## src/rtl/tdp_pkg.sv

```systemverilog
`default_nettype none
// ============================================================================
//  Package     : tdp_pkg
//  Description : Shared types for the tdp burst reader: request/command/output
//                word layouts, FSM state encoding and credit-width helper.
//  Revision    : 1.0 - initial release
// ============================================================================
package tdp_pkg;

  // Default field widths of the tdp port these structs describe
  localparam int TDP_W_DATA = 16;
  localparam int TDP_W_ADDR = 16;
  localparam int TDP_W_LEN  = 16;

  // Memory request word; field order is shared with the tdp port
  typedef struct packed {
    logic                  ctrl;
    logic [TDP_W_DATA-1:0] data;
    logic [TDP_W_ADDR-1:0] addr;
  } req_t;

  // Burst command word
  typedef struct packed {
    logic [TDP_W_LEN-1:0]  len;
    logic [TDP_W_ADDR-1:0] addr;
  } cmd_t;

  // Output stream word
  typedef struct packed {
    logic                  eot;
    logic [TDP_W_DATA-1:0] data;
  } dout_t;

  // Reader FSM state encoding
  typedef enum logic [1:0] {
    IDLE  = 2'd0,
    ISSUE = 2'd1,
    DRAIN = 2'd2
  } state_t;

  // Credit counter must be able to hold the value MAX_OUTST itself
  function automatic int credit_width(input int max_outst);
    return $clog2(max_outst + 1);
  endfunction

endpackage : tdp_pkg
`default_nettype wire

```

## src/rtl/tdp_reader_fifo.sv

```systemverilog
`default_nettype none
// ============================================================================
//  Module      : tdp_reader_fifo
//  Description : Synchronous FIFO (power-of-two DEPTH) with full/empty flags
//                and occupancy count. Pointers carry one extra wrap bit.
//  Revision    : 1.0 - initial release
// ============================================================================
module tdp_reader_fifo #(
  parameter int W     = 16,
  parameter int DEPTH = 4
) (
  input  logic                     clk,
  input  logic                     rst,
  input  logic                     push,
  input  logic [W-1:0]             push_data,
  input  logic                     pop,
  output logic [W-1:0]             pop_data,
  output logic                     full,
  output logic                     empty,
  output logic [$clog2(DEPTH):0]   count
);

  localparam int AW = $clog2(DEPTH);

  logic [W-1:0] mem [DEPTH];
  logic [AW:0]  wr_ptr;
  logic [AW:0]  rd_ptr;
  logic         do_push;
  logic         do_pop;

  // A push into a full FIFO is accepted only when a pop frees a slot the same cycle
  assign do_pop  = pop && !empty;
  assign do_push = push && (!full || do_pop);

  assign empty    = (wr_ptr == rd_ptr);
  assign full     = (wr_ptr[AW] != rd_ptr[AW]) && (wr_ptr[AW-1:0] == rd_ptr[AW-1:0]);
  assign count    = wr_ptr - rd_ptr;
  assign pop_data = mem[rd_ptr[AW-1:0]];

  // Storage array; contents need no reset because the flags gate every read
  always_ff @(posedge clk) begin
    if (do_push) begin
      mem[wr_ptr[AW-1:0]] <= push_data;
    end
  end

  // Read/write pointers
  always_ff @(posedge clk or negedge rst) begin
    if (!rst) begin
      wr_ptr <= '0;
      rd_ptr <= '0;
    end else begin
      if (do_push) begin
        wr_ptr <= wr_ptr + 1'b1;
      end
      if (do_pop) begin
        rd_ptr <= rd_ptr + 1'b1;
      end
    end
  end

endmodule : tdp_reader_fifo
`default_nettype wire

```

## src/rtl/tdp_reader.sv

```systemverilog
`default_nettype none
// ============================================================================
//  Module      : tdp_reader
//  Description : Burst read initiator for one tdp RAM port. Takes {len, addr},
//                issues len read requests under credit control, buffers the
//                returned words and re-emits them with eot on the last word.
//                Optional macro TDP_READER_WRAP_EN: addresses wrap from
//                DEPTH-1 to 0 (ring-buffer read) instead of at 2^W_ADDR.
//  Revision    : 1.0 - initial release
// ============================================================================
module tdp_reader
  import tdp_pkg::*;
#(
  parameter int W_DATA    = 16,
  parameter int W_ADDR    = 16,
  parameter int W_LEN     = 16,
  parameter int MAX_OUTST = 4,
  parameter int DEPTH     = 1024
) (
  input  logic                       clk,
  input  logic                       rst,
  // command: {len, addr}
  input  logic                       cmd_valid,
  output logic                       cmd_ready,
  input  logic [W_LEN+W_ADDR-1:0]    cmd_data,
  // memory request: {ctrl, data, addr}
  output logic                       req_valid,
  input  logic                       req_ready,
  output logic [W_DATA+W_ADDR:0]     req_data,
  // read data from the memory port
  input  logic                       rdata_valid,
  output logic                       rdata_ready,
  input  logic [W_DATA-1:0]          rdata_data,
  // output stream: {eot, data}
  output logic                       dout_valid,
  input  logic                       dout_ready,
  output logic [W_DATA:0]            dout_data
);

  localparam int CRED_W = credit_width(MAX_OUTST);
  localparam int CNT_W  = $clog2(MAX_OUTST) + 1;

`ifdef TDP_READER_WRAP_EN
  localparam bit WRAP_EN = 1'b1;
`else
  localparam bit WRAP_EN = 1'b0;
`endif

  state_t              state;
  state_t              state_nxt;
  logic [W_ADDR-1:0]   cur_addr;
  logic [W_ADDR-1:0]   next_addr;
  logic [W_LEN-1:0]    rem_req;
  logic [W_LEN-1:0]    rem_out;
  logic [CRED_W-1:0]   credits;
  logic [W_LEN-1:0]    cmd_len;
  logic [W_ADDR-1:0]   cmd_addr;
  logic                idle_ready;
  logic                issue_valid;
  logic                cmd_xfer;
  logic                cmd_start;
  logic                req_xfer;
  logic                dout_xfer;
  logic                fifo_full;
  logic                fifo_empty;
  logic [W_DATA-1:0]   fifo_head;
  logic [CNT_W-1:0]    fifo_count;

  assign cmd_len  = cmd_data[W_LEN+W_ADDR-1 -: W_LEN];
  assign cmd_addr = cmd_data[W_ADDR-1:0];

  // Ready outputs are gated by reset so they drop the instant rst falls
  assign cmd_ready   = idle_ready && rst;
  assign rdata_ready = !fifo_full && rst;
  assign req_valid   = issue_valid;
  assign req_data    = {1'b0, {W_DATA{1'b0}}, cur_addr};
  assign dout_valid  = !fifo_empty;
  assign dout_data   = {(rem_out == W_LEN'(1)), fifo_head};

  assign cmd_xfer  = cmd_valid && cmd_ready;
  assign cmd_start = cmd_xfer && (cmd_len != '0);
  assign req_xfer  = req_valid && req_ready;
  assign dout_xfer = dout_valid && dout_ready;

  // Address increment; a command addr beyond DEPTH-1 simply counts up to 2^W_ADDR
  assign next_addr = (WRAP_EN && (cur_addr == W_ADDR'(DEPTH - 1))) ? '0
                                                                 : cur_addr + W_ADDR'(1);

  // FSM next-state and handshake outputs
  always_comb begin
    state_nxt   = state;
    idle_ready  = 1'b0;
    issue_valid = 1'b0;
    case (state)
      IDLE: begin
        idle_ready = 1'b1;
        if (cmd_start) begin
          state_nxt = ISSUE;
        end
      end
      ISSUE: begin
        issue_valid = (credits < CRED_W'(MAX_OUTST));
        if (req_xfer && (rem_req == W_LEN'(1))) begin
          state_nxt = DRAIN;
        end
      end
      DRAIN: begin
        if (dout_xfer && (rem_out == W_LEN'(1))) begin
          state_nxt = IDLE;
        end
      end
      default: begin
        state_nxt = IDLE;
      end
    endcase
  end

  // FSM state register
  always_ff @(posedge clk or negedge rst) begin
    if (!rst) begin
      state <= IDLE;
    end else begin
      state <= state_nxt;
    end
  end

  // Request address and remaining-request counter
  always_ff @(posedge clk or negedge rst) begin
    if (!rst) begin
      cur_addr <= '0;
      rem_req  <= '0;
    end else if (cmd_start) begin
      cur_addr <= cmd_addr;
      rem_req  <= cmd_len;
    end else if (req_xfer) begin
      cur_addr <= next_addr;
      rem_req  <= rem_req - W_LEN'(1);
    end
  end

  // Remaining-output counter; drives eot on the final word
  always_ff @(posedge clk or negedge rst) begin
    if (!rst) begin
      rem_out <= '0;
    end else if (cmd_start) begin
      rem_out <= cmd_len;
    end else if (dout_xfer) begin
      rem_out <= rem_out - W_LEN'(1);
    end
  end

  // Credits: words issued but not yet emitted; bounds FIFO plus in-flight reads
  always_ff @(posedge clk or negedge rst) begin
    if (!rst) begin
      credits <= '0;
    end else begin
      case ({req_xfer, dout_xfer})
        2'b10:   credits <= credits + CRED_W'(1);
        2'b01:   credits <= credits - CRED_W'(1);
        default: credits <= credits;
      endcase
    end
  end

  tdp_reader_fifo #(
    .W     (W_DATA),
    .DEPTH (MAX_OUTST)
  ) u_fifo (
    .clk       (clk),
    .rst       (rst),
    .push      (rdata_valid && rdata_ready),
    .push_data (rdata_data),
    .pop       (dout_xfer),
    .pop_data  (fifo_head),
    .full      (fifo_full),
    .empty     (fifo_empty),
    .count     (fifo_count)
  );

  // Returned data is legal only while some issued read is not yet in the FIFO
  a_rdata_has_credit : assert property (
    @(posedge clk) disable iff (!rst)
    rdata_valid |-> (32'(credits) > 32'(fifo_count))
  );

endmodule : tdp_reader
`default_nettype wire

```

## config.mk

```make
export PLATFORM = ihp-sg13g2
export DESIGN_NAME = tdp_reader
export DESIGN_NICKNAME = d
export VERILOG_FILES = /design/src/rtl/tdp_pkg.sv /design/src/rtl/tdp_reader_fifo.sv /design/src/rtl/tdp_reader.sv
export SDC_FILE = /design/constraint.sdc
export NUM_CORES = 1
export LEC_CHECK = 0
export ABC_CLOCK_PERIOD_IN_PS = 1800
export BUFFER_PORTS_ARGS = -buffer_cell sg13g2_buf_2
export CORE_ASPECT_RATIO = 1.4
export CORE_UTILIZATION = 51
export DETAILED_ROUTE_END_ITERATION = 7
export PLACE_DENSITY_LB_ADDON = 0.2
export SYNTH_ARGS = -nofsm -noshare
export SYNTH_HDL_FRONTEND = slang
export SYNTH_HIERARCHICAL = 1
export SYNTH_SLANG_ARGS = --single-unit
export TNS_END_PERCENT = 30
```

## constraint.sdc

```tcl
create_clock -name clk -period 1.8 [get_ports clk]
set_clock_uncertainty 0.15 [all_clocks]
set_input_delay 0.18 -clock clk [delete_from_list [all_inputs] [get_ports clk]]
set_output_delay 0.18 -clock clk [all_outputs]
set_load 0.1 [all_outputs]
```

Yosys cells after proc, flatten, opt, wreduce, memory -nomap -nowiden

Memories as Yosys holds them, arrays and structs flattened.
Cells that the tools add are included.

Add/subtract/negate cells: 7
Multipliers: 0
Divide/modulo/power cells: 0
Magnitude comparators: 1
Equal/unequal tests: 12
Shifts and indexed selects: 0
Muxes and demuxes: 15
Bitwise operators: 0
Reduce and logical (&&, ||, !) cells: 21

Operators with widths:

| kind                                                                  | number |
|---|---|
| 16-bit two-way mux                                                    | 6 |
| 16-bit by 1-bit == test with 1-bit output (second input constant)     | 2 |
| 16-bit by 1-bit subtractor with 16-bit output (second input constant) | 2 |
| 16-bit by 1-bit adder with 16-bit output (second input constant)      | 1 |
| 16-bit nonzero test                                                   | 1 |
| 1-bit logical AND                                                     | 12 |
| 3-bit by 1-bit adder with 3-bit output (second input constant)        | 3 |
| 2-bit two-way mux                                                     | 3 |
| 2-bit != test (second input constant)                                 | 3 |
| 2-bit case mux with 3 select lines                                    | 1 |
| 3-bit case mux with 2 select lines                                    | 1 |
| 2-bit nonzero test                                                    | 3 |
| 2-bit by 1-bit == test with 1-bit output (second input constant)      | 2 |
| 2-bit == test (second input constant)                                 | 2 |
| 1-bit two-way mux                                                     | 4 |
| 3-bit == test                                                         | 1 |
| 3-bit less-than comparator (second input constant)                    | 1 |
| 3-bit AND reduction                                                   | 1 |
| 3-bit by 1-bit subtractor with 3-bit output (second input constant)   | 1 |
| 2-bit == test                                                         | 1 |
| 1-bit zero test                                                       | 2 |
| 2-bit zero test                                                       | 1 |
| 1-bit logical OR                                                      | 1 |
| 1-bit != test                                                         | 1 |

Bits in registers: 59
Bits in latches: 0
Bits in writable memories: 64
ROM bits: 0
Input port bits: 54
Output and inout port bits: 54
Word-level logic and storage cells: 64
Memories kept: 1

Memories:

| memory     | depth | width | rd ports | clocked after memory_dff | write ports | line                  | RTL |
|---|---|---|---|---|---|---|---|
| u_fifo.mem | 4     | 16    | 1        | 0                        | 1           | tdp_reader_fifo.sv:25 | `logic [W-1:0] mem [DEPTH];` |

Logic depth before layout (Yosys ltp)

Gate-level depths: netlist (run 1).

Depth in word-level cells: 8
Gate-level depth with buffers: 12
Gate-level depth less buffers: 10

Cells and area by module

Netlist (run 1), hierarchy kept.

Modules (own cells, without submodules):

| module          | instances | cells an instance | area an instance (sq um) | seq. area each (sq um) |
|---|---|---|---|---|
| tdp_reader_fifo | 1         | 194               | 5751.6                   | 3429.2 |
| tdp_reader      | 1         | 350               | 5481.0                   | 2596.4 |

Worst setup path before layout (run 1)

No wires, ideal clock.

Kind: register to register
From: reg rem_out[12]
To: reg state[1]
Setup time: 0.122 ns
Data arrival time: 2.080 ns
Required time: 1.528 ns
Path slack: -0.551 ns
Cell stages (with the launch flop): 6
Path buffers: 0
Period minus slack after synthesis: 2.351 ns
Cell sequence: dfrbpq_1 or2_1 or3_1 nor4_1 and2_1 o21ai_1

Cells in the longest elaborated chain, start to end: 4

RTL lines:

| what                                      | line              | RTL |
|---|---|---|
| from (decl)                               | tdp_reader.sv:54  | `logic [W_LEN-1:0] rem_out;` |
| from (signal assigned)                    | tdp_reader.sv:146 | `rem_out <= cmd_len;` |
| from (signal assigned)                    | tdp_reader.sv:148 | `rem_out <= rem_out - W_LEN'(1);` |
| 16-bit by 1-bit == test with 1-bit output | --                |  |
| net dout_data[16]                         | tdp_reader.sv:37  | `output logic [W_DATA:0] dout_data` |
| 1-bit logical AND                         | tdp_reader.sv:108 | `if (dout_xfer && (rem_out == W_LEN'(1))) begin` |
| 2-bit != test (no line)                   | --                |  |
| 3-bit AND reduction (no line)             | --                |  |
| to (signal assigned)                      | tdp_reader.sv:123 | `state <= state_nxt;` |
| to (decl)                                 | tdp_reader.sv:49  | `state_t state;` |

The timed path passes the listed nets, and every way through them passes these cells.
A chain may end at the register's enable or synchronous reset.

Worst setup path after layout (run 1)

From: reg u_fifo.rd_ptr[0]
To: out dout_data[2]

Cells in the longest elaborated chain, start to end: 1

RTL lines:

| what                   | line                  | RTL |
|---|---|---|
| from (decl)            | tdp_reader_fifo.sv:27 | `logic [AW:0] rd_ptr;` |
| from (signal assigned) | tdp_reader_fifo.sv:57 | `rd_ptr <= rd_ptr + 1'b1;` |
| memory 4 x 16 bit      | --                    |  |
| to (decl)              | tdp_reader.sv:37      |  |

Every way passes these cells.

==> results.json, run 1 <==
{
  "crit_buf_inv": 3,
  "critical_path.reg2reg.startpoint": "u_fifo/wr_ptr[1]",
  "drt.antenna.violating_nets": 0,
  "synth.avg_cell_area_um2": 20.76,
  "route.final.wire_length_um": 23180,
  "clkSinkCount": 123,
  "detailedRoute.firstIterationViolations": 362,
  "setup_tns_ns": 0,
  "violated_checks": "max-fanout violations",
  "critical-path-max-stage-delay_ns": 0.26,
  "global_route_wire_length_before_repair_um": 36100,
  "capture_point_of_the_worst_reg_to_reg_path": "u_fifo/mem[1][0]",
  "critical_path.endpoint": "dout_data[2]",
  "effective_utilization_at_floorplan_pct": 52.61,
  "fp.coreArea_um2": 21230,
  "crit_path_end_kind": "output port",
  "hold_path_class": "in -> reg",
  "worst_reg_to_reg_setup_slack_ns": 0.13,
  "timing.setup.critical_path_class": "reg -> out",
  "dieArea_um2": 33630,
  "cts.clk_slew.worst_paths_ns": 0.02,
  "clock_tree.root_cell": "sg13g2_buf_8",
  "worst_setup_path_startpoint": "u_fifo/rd_ptr[0]",
  "tritoncts.num_buffers": 49,
  "cpMostUsedCell": "sg13g2_buf_2",
  "detailed_place.area_um2": 12600,
  "worst_skew_pair.late_latency_ns": 0.36,
  "synth_cells": 538,
  "setup_viol": 0,
  "design_area_um2": 15030,
  "max_slew.worst_pin.slew_ns": 0.3236,
  "grt_start_max_net_pins": 17,
  "reg2regPathDepth": 9,
  "timing.slew.headroom_pct": 87.09,
  "max_cap_violations": 0,
  "final_standard_cell_utilization_of_the_core_pct": 70.79,
  "drc_violation_count_after_routing": 0,
  "critPathMaxFanout": 8,
  "clk_path_buf_depth": 3,
  "dieWidth_um": 160.1,
  "tap_cells": 0,
  "slowest_stage": "sg13g2_mux4_1",
  "netlist_area_before_placement_um2": 11170,
  "hold_viol_final": 0,
  "cp.depth": 4,
  "status": "finished, violations left",
  "route.layer.metal2.wl_um": 13270,
  "required_ns": 1.47,
  "period_needed_ns": 1.738,
  "first_global_vias": 5246,
  "drv_fanout": 1,
  "number_of_antenna_violations_at_the_first_check_in_global_routing": 0,
  "floorplan.io_pins": 108,
  "hold-path-cell-count": 5,
  "drt-pass1-iter-count": 4,
  "leakage_uw": 0.5209,
  "num_antenna_cells": 0,
  "worst_path_dominant_cell_family": "buffers and inverters",
  "placementRows": 45,
  "detailroute.wirelength.metal3_um": 9168,
  "number_of_synthesis_warnings": 4,
  "port-buffer-count": 90,
  "ff_latch_area_um2": 6027,
  "clock_tree_from_tritoncts": "done",
  "h-tree-depth": 5,
  "via_per_inst": 5.989,
  "total_power_uw": 15060,
  "gr-usage-all-layers_pct": 9.291,
  "synthToLayoutAreaGrowth_pct": 34.57,
  "routabilityCongestion": 0.5271,
  "nNetsFinal": 876,
  "drt-wirelength-per-cell_um": 28.09,
  "wl_metal4_um": 733,
  "worstPathCellList": "buf_2 > buf_4 > mux4_1 > buf_2",
  "grt_overflow_total": 0,
  "final_layout_size_suffix_gt1_share_pct": 22.30,
  "min_from": "rdata_valid",
  "timing_max_transition_violations_final": 0,
  "clock.fmax_ghz": 0.5752,
  "final.fill_count": 901,
  "critical_path_arrival_ns": 1.41,
  "ir_worst_vdd_uv": 64130,
  "vias": 4941,
  "cell_area_power_density_nw_per_um2": 1002,
  "chipHeight_um": 210.1,
  "post_route_clock_period_utilization_pct": 96.58,
  "multi_input_area_um2": 4632,
  "critical_path.startpoint_type": "flop",
  "dp.final_hpwl_um": 17080
}
## timing repair
item	in CTS	in global routing
endpoints found under the setup margin	13	70
hold buffers	49	0
pin swaps	0	5
setup buffers	0	2
hold endpoints to repair	116	0
gates resized for setup	5	15
## placed cells by master, fill, tap and decap left out, types with 5 or more instances in the layout
cell type / count
sg13g2_a21oi_1: 13
sg13g2_a22oi_1: 8
sg13g2_and2_1: 5
sg13g2_buf_1: 36
sg13g2_buf_16: 16
sg13g2_buf_2: 102
sg13g2_buf_4: 5
sg13g2_buf_8: 37
sg13g2_dfrbpq_1: 122
sg13g2_dlygate4sd3_1: 49
sg13g2_inv_1: 16
sg13g2_mux2_1: 64
sg13g2_mux4_1: 16
sg13g2_nand2_1: 42
sg13g2_nand3_1: 26
sg13g2_nand3b_1: 5
sg13g2_nand4_1: 11
sg13g2_nor2_1: 18
sg13g2_nor3_1: 14
sg13g2_nor3_2: 7
sg13g2_nor4_1: 8
sg13g2_nor4_2: 6
sg13g2_o21ai_1: 46
sg13g2_or3_1: 5
sg13g2_or4_1: 5
sg13g2_tiehi: 64
sg13g2_tielo: 17
sg13g2_xnor2_1: 23
sg13g2_xor2_1: 12
## power by group
part	internal [uW]	total (uW)	switching, uW
clock	2640	3680	1040
combinational	1890	5230	3340
sequential	5520	6150	633
total	10000	15100	5020
## final cells by class
cell class	instances	area share (%)
multi-input combinational	356	30.82
sequential	123	40.11
inverter	15	0.6399
clock buffer	49	10.01
tie	81	3.912
timing repair buffer	196	14.33
clock inverter	5	0.1811
## tightest hold or removal path, stage by stage
cell and delay, ns:
sg13g2_buf_2 0.06, sg13g2_and2_1 0.10, sg13g2_inv_2 0.04, sg13g2_nor2_1 0.04, sg13g2_xnor2_1 0.06
## sequential cells by signal, indices dropped and copies added, names as in the netlist
signal	flops
u_fifo/wr_ptr	3
state	2
cur_addr	16
u_fifo/rd_ptr	3
rem_req	16
u_fifo/mem	64
rem_out	16
credits	3
## per-layer routing
layer	vias to the layer above	global-route usage [%]	share of wire (%)
Metal2	2292	25.75	57
Metal4	0	0	3.2
Metal3	134	12.92	40
Metal1	2515	-	-
Metal5	-	0	0
## stage by stage
stage / hold WS [ns] / setup WS, ns / cells
floorplan: 0.1156 / -0.1412 / 617
global placement: 0.1314 / 0.1081 / 720
detailed placement: 0.1332 / 0.06286 / 720
CTS: 0.01005 / 0.01859 / 823
global route: 0.03460 / -0.007272 / 825
finish: 0.01372 / 0.06153 / 825
## worst min path at each step
stage	to
2_1_floorplan	u_fifo/wr_ptr[2]
3_3_place_gp	u_fifo/wr_ptr[2]
3_5_place_dp	u_fifo/rd_ptr[2]
4_1_cts	u_fifo/wr_ptr[0]
5_1_grt	u_fifo/wr_ptr[0]
6_report	u_fifo/wr_ptr[0]
(Power assumes the default switching activity.)
==> inputs of run 2 (changes only) <==
Settings changed: MAX_ROUTING_LAYER set to Metal4.
==> run 2 against run 1 <==
Sequential power hardly changed. Flip-flop and latch count stayed put. The flow still finishes with violations (max-fanout violations). Core utilization stayed put. Fmax is 0.22% higher. Clock-buffer cell count stayed put. Register-to-register slack hardly changed. Combinational power hardly changed. Sequential share of layout area stayed put. Global-route usage is 3.6 points higher.
==> results.json, run 2 (same netlist as run 1, synthesis figures left out) <==
{
  "reg2regPathDepth": 9,
  "cell_area_power_density_nw_per_um2": 1002,
  "numPlacedInstances": 720,
  "first_global_vias": 5259,
  "critical_path.startpoint_type": "flop",
  "grt_start_max_net_pins": 17,
  "clk_path_buf_depth": 3,
  "global_route_wire_length_before_repair_um": 36240,
  "hold_viol_final": 0,
  "post_route_clock_period_utilization_pct": 96.37,
  "routabilityCongestion": 0.6570,
  "max_slew.worst_pin.slew_ns": 0.3144,
  "drt.antenna.violating_nets": 0,
  "dieWidth_um": 160.1,
  "timing.slew.headroom_pct": 87.46,
  "required_ns": 1.47,
  "h-tree-depth": 5,
  "clock.fmax_ghz": 0.5765,
  "hold-path-cell-count": 5,
  "detailedRoute.firstIterationViolations": 356,
  "floorplan.io_pins": 108,
  "tritoncts.num_buffers": 49,
  "detailroute.wirelength.metal3_um": 9192,
  "design_area_um2": 15030,
  "critical_path.reg2reg.startpoint": "u_fifo/wr_ptr[1]",
  "clkSinkCount": 123,
  "timing_max_transition_violations_final": 0,
  "status": "finished, violations left",
  "cts.clk_slew.worst_paths_ns": 0.02,
  "placementRows": 45,
  "grt_overflow_total": 0,
  "dr.max_layer_used": "Metal4",
  "via_per_inst": 5.979,
  "final_layout_size_suffix_gt1_share_pct": 22.30,
  "crit_path_end_kind": "output port",
  "ir_worst_vdd_uv": 64240,
  "num_antenna_cells": 0,
  "nNetsFinal": 876,
  "sink_of_the_worst_hold_path": "u_fifo/wr_ptr[0]",
  "drt-wirelength-per-cell_um": 28.12,
  "port-buffer-count": 90,
  "tap_cells": 0,
  "min_from": "rdata_valid",
  "worst_setup_path_startpoint": "u_fifo/rd_ptr[0]",
  "drc_violation_count_after_routing": 0,
  "drt-pass1-iter-count": 4,
  "leakage_uw": 0.5209,
  "setup_tns_ns": 0,
  "wl_metal4_um": 816,
  "capture_point_of_the_worst_reg_to_reg_path": "u_fifo/mem[1][0]",
  "period_needed_ns": 1.735,
  "fp.coreArea_um2": 21230,
  "clock_tree.root_cell": "sg13g2_buf_8",
  "route.layer.metal2.wl_um": 13190,
  "dp.final_hpwl_um": 17080,
  "max_ffs_per_register": 64,
  "worst_hold_slack_ns": 0.01832,
  "synthToLayoutAreaGrowth_pct": 34.57,
  "effective_utilization_at_floorplan_pct": 52.61,
  "timing.setup.critical_path_class": "reg -> out",
  "critPathMaxFanout": 8,
  "detailed_place.area_um2": 12600,
  "vias": 4933,
  "cell_count_final_fillers_out": 825,
  "violated_checks": "max-fanout violations",
  "hold_path_class": "in -> reg",
  "drv_fanout": 1,
  "number_of_antenna_violations_at_the_first_check_in_global_routing": 0,
  "chipHeight_um": 210.1,
  "max_cap_violations": 0,
  "mostFrequentLayoutCells": "sg13g2_dfrbpq_1 (122), sg13g2_buf_2 (102), sg13g2_mux2_1 (64), sg13g2_tiehi (64), sg13g2_dlygate4sd3_1 (49)",
  "setup_viol": 0,
  "critical_path_arrival_ns": 1.40,
  "total_power_uw": 15060,
  "worst_reg_to_reg_setup_slack_ns": 0.12,
  "clock_tree_from_tritoncts": "done",
  "worst_skew_pair.late_latency_ns": 0.37,
  "dieArea_um2": 33630,
  "most_common_cell_after_layout_fill_and_taps_aside": "sg13g2_dfrbpq_1",
  "gr-usage-all-layers_pct": 12.88,
  "route.final.wire_length_um": 23200
}
run 2: timing repair:
item,CTS,global route
hold buffers,49,0
resized for setup,5,15
hold endpoints to repair,116,0
pin swaps,0,5
setup buffers,0,2
setup endpoints to repair,13,70
run 2: cell type report:
cell class	count	area, um^2
clock buffer	49	1504
fill	901	6200
timing repair buffer	196	2154
sequential	123	6027
clock inverter	5	27.22
multi-input combinational	356	4632
inverter	15	96.16
tie	81	587.9
run 2: report_power, final:
group / switching (uW) / internal (uW)
combinational: 3340 / 1890
clock: 1040 / 2640
sequential: 638 / 5520
run 2: per-stage QoR:
step,utilization [%],setup slack [ns]
floorplan,-,-0.1412
global placement,59.36,0.1081
detailed placement,59.36,0.06286
CTS,70.40,0.01859
global route,70.79,-0.007274
finish,70.79,0.06534
run 2: worst max path at each step:
stage,end,slack [ns]
floorplan,u_fifo/mem[0][10],-0.14
global placement,u_fifo/mem[2][8],0.11
detailed placement,u_fifo/mem[2][5],0.06
CTS,dout_data[12],0.02
global route,u_fifo/mem[1][0],-0.007
finish,dout_data[2],0.07
run 2: worst max-delay path, cell delays in order, from the launching register on:
cell,delay (ns)
sg13g2_dfrbpq_1,0.19
sg13g2_buf_2,0.18
sg13g2_buf_4,0.21
sg13g2_mux4_1,0.26
sg13g2_buf_2,0.20
run 2: metal layers:
metal / global-route usage [%] / vias up
Metal4: 0 / 0
Metal1: - / 2513
Metal3: 12.90 / 137
Metal5: - / -
Metal2: 25.75 / 2283
==> inputs of run 3 (changes only) <==
Settings changed: ABC_CLOCK_PERIOD_IN_PS 1800 to 1600, CORE_UTILIZATION 51 to 55.
Clock period 1.8 ns to 1.6 ns, I/O delays scaled along.
==> run 3 against run 2 <==
The run ends with max-fanout violations, negative setup slack unresolved. Critical path depth up 6. Combinational power up 44%. Register-to-register slack worse by 0.16 ns. First-iteration DRC count up 5.6%. Sequential power up 12%. Die area down 5.9%. Core utilization up 9.4 points. Via count up 6.8%. Clock power up 13%. Routed wire length up 7.1%. Largest power group is now combinational logic.
==> results.json, run 3 (same netlist as run 1, synthesis figures left out) <==
{
  "status": "finished, violations left",
  "violated_checks": "max-fanout violations, negative setup slack",
  "route.layer.metal2.wl_um": 14210,
  "gr-usage-all-layers_pct": 14.48,
  "period_needed_ns": 1.638,
  "hold_viol_final": 0,
  "h-tree-depth": 5,
  "ir_worst_vdd_uv": 17310,
  "routabilityCongestion": 0.6193,
  "post_route_clock_period_utilization_pct": 102.4,
  "drt.antenna.violating_nets": 0,
  "leakage_uw": 0.4175,
  "required_ns": 1.69,
  "first_global_vias": 5242,
  "number_of_antenna_violations_at_the_first_check_in_global_routing": 0,
  "cpMostUsedCell": "sg13g2_buf_2",
  "port-buffer-count": 90,
  "top_usage_layer": "Metal2",
  "grt_setup_unrepaired": "true",
  "cts.clk_slew.worst_paths_ns": 0.02,
  "most_common_cell_after_layout_fill_and_taps_aside": "sg13g2_dfrbpq_1",
  "tap_cells": 0,
  "timing_max_transition_violations_final": 0,
  "crit_path_end_kind": "flop",
  "final_setup_margin_ns": -0.03788,
  "final_layout_size_suffix_gt1_share_pct": 24.24,
  "placementRows": 44,
  "crit_buf_inv": 6,
  "critical_path_arrival_ns": 1.73,
  "dieWidth_um": 155.4,
  "critical_path.startpoint_type": "flop",
  "worst_path_dominant_cell_family": "buffers and inverters",
  "clk_path_buf_depth": 3,
  "mostFrequentLayoutCells": "sg13g2_dfrbpq_1 (117), sg13g2_buf_2 (85), sg13g2_mux2_1 (64), sg13g2_tiehi (64), sg13g2_buf_1 (52)",
  "use_metal3_pct": 13.74,
  "drt-pass1-iter-count": 5,
  "clock_tree.root_cell": "sg13g2_buf_8",
  "fp.coreArea_um2": 19960,
  "max_ffs_per_register": 64,
  "max_slew.worst_pin.slew_ns": 0.3220,
  "total_power_uw": 18600,
  "cell_count_final_fillers_out": 854,
  "hold_path_class": "in -> async",
  "drt-wirelength-per-cell_um": 29.09,
  "numPlacedInstances": 737,
  "via_per_inst": 6.167,
  "chipHeight_um": 203.6,
  "worstPathCellList": "buf_4 > xor2_1 > buf_1 > nor4_2 > buf_2 > buf_2 > nor4_2 > buf_2 > buf_8 > mux2_1",
  "detailroute.wirelength.metal3_um": 9150,
  "clock.fmax_ghz": 0.6105,
  "global_route_wire_length_before_repair_um": 37450,
  "floorplan.io_pins": 108,
  "worst_hold_slack_ns": 0.008844,
  "cell_area_power_density_nw_per_um2": 1162,
  "grt_overflow_total": 0,
  "wl_metal4_um": 1483,
  "route.final.wire_length_um": 24840,
  "use_metal4_pct": 0.1693,
  "critical-path-max-stage-delay_ns": 0.19,
  "grt_start_max_net_pins": 17,
  "slowest_stage": "sg13g2_dfrbpq_2",
  "drc_violation_count_after_routing": 0,
  "timing.setup.critical_path_class": "reg -> reg",
  "max_cap_violations": 0,
  "tritoncts.num_buffers": 49,
  "num_antenna_cells": 0,
  "nNetsFinal": 904,
  "dieArea_um2": 31650,
  "vias": 5267,
  "critPathMaxFanout": 6,
  "place_worst_setup_slack_ns": -0.1024,
  "clock_tree_from_tritoncts": "done",
  "setup_viol": 22,
  "final.fill_count": 691,
  "dp.final_hpwl_um": 16970,
  "detailedRoute.firstIterationViolations": 376,
  "drv_fanout": 1,
  "effective_utilization_at_floorplan_pct": 55.95,
  "synthToLayoutAreaGrowth_pct": 43.35,
  "metal2_usage_pct": 29.74,
  "clkSinkCount": 123,
  "worst_skew_pair.late_latency_ns": 0.37,
  "timing.slew.headroom_pct": 87.16
}
==> run 3: routing by layer <==
metal	vias to the layer above	share of wire, %
Metal1	2574	-
Metal2	2441	57
Metal3	252	37
Metal4	0	6.0
Metal5	-	0
==> run 3: timing repair <==
item,CTS,global route
gates resized for setup,29,30
pin swaps,7,12
setup buffers,8,8
hold buffers,49,0
endpoints found under the setup margin,79,88
hold endpoints to repair,114,0
cloned,0,0
==> run 3: worst paths after layout <==
check / end / slack, ns / cells past startpoint / start
min in group clk: rem_req[3] / 0.08 / 4 / req_ready
worst min register to register: credits[1] / 0.14 / 1 / credits[1]
worst max-delay path: u_fifo/mem[0][6] / -0.04 / 10 / u_fifo/wr_ptr[1]
worst max register to register: u_fifo/mem[0][6] / -0.04 / 10 / u_fifo/wr_ptr[1]
worst min-delay path: rem_req[4] / 0.009 / 2 / rst
max in group asynchronous: rem_out[9] / 0.74 / 4 / rst
==> run 3: area by class of cell <==
cell class / count / area (um^2) / area share [%]
Sequential cell: 123 / 6037 / 37.71
Multi-Input combinational cell: 356 / 4663 / 29.13
Timing Repair Buffer: 224 / 3088 / 19.29
Clock buffer: 50 / 1511 / 9.441
Tie cell: 81 / 587.9 / 3.672
Inverter: 15 / 94.35 / 0.5894
Clock inverter: 5 / 27.22 / 0.1700
==> run 3: where the power goes <==
| part | internal [uW] | switching (uW) |
|---|---|---|
| logic | 3420 | 4090 |
| clock network | 2970 | 1200 |
| registers | 6220 | 697 |
==> run 3: stage by stage <==
stage	instance area [um^2]	util [%]	setup TNS (ns)
6_report	16010	80.21	-0.4140
5_1_grt	16010	80.21	-5.647
4_1_cts	15820	79.27	0
3_5_place_dp	13280	66.54	-3.149
3_3_place_gp	13280	66.54	-0.4955
2_1_floorplan	11780	-	-18.71
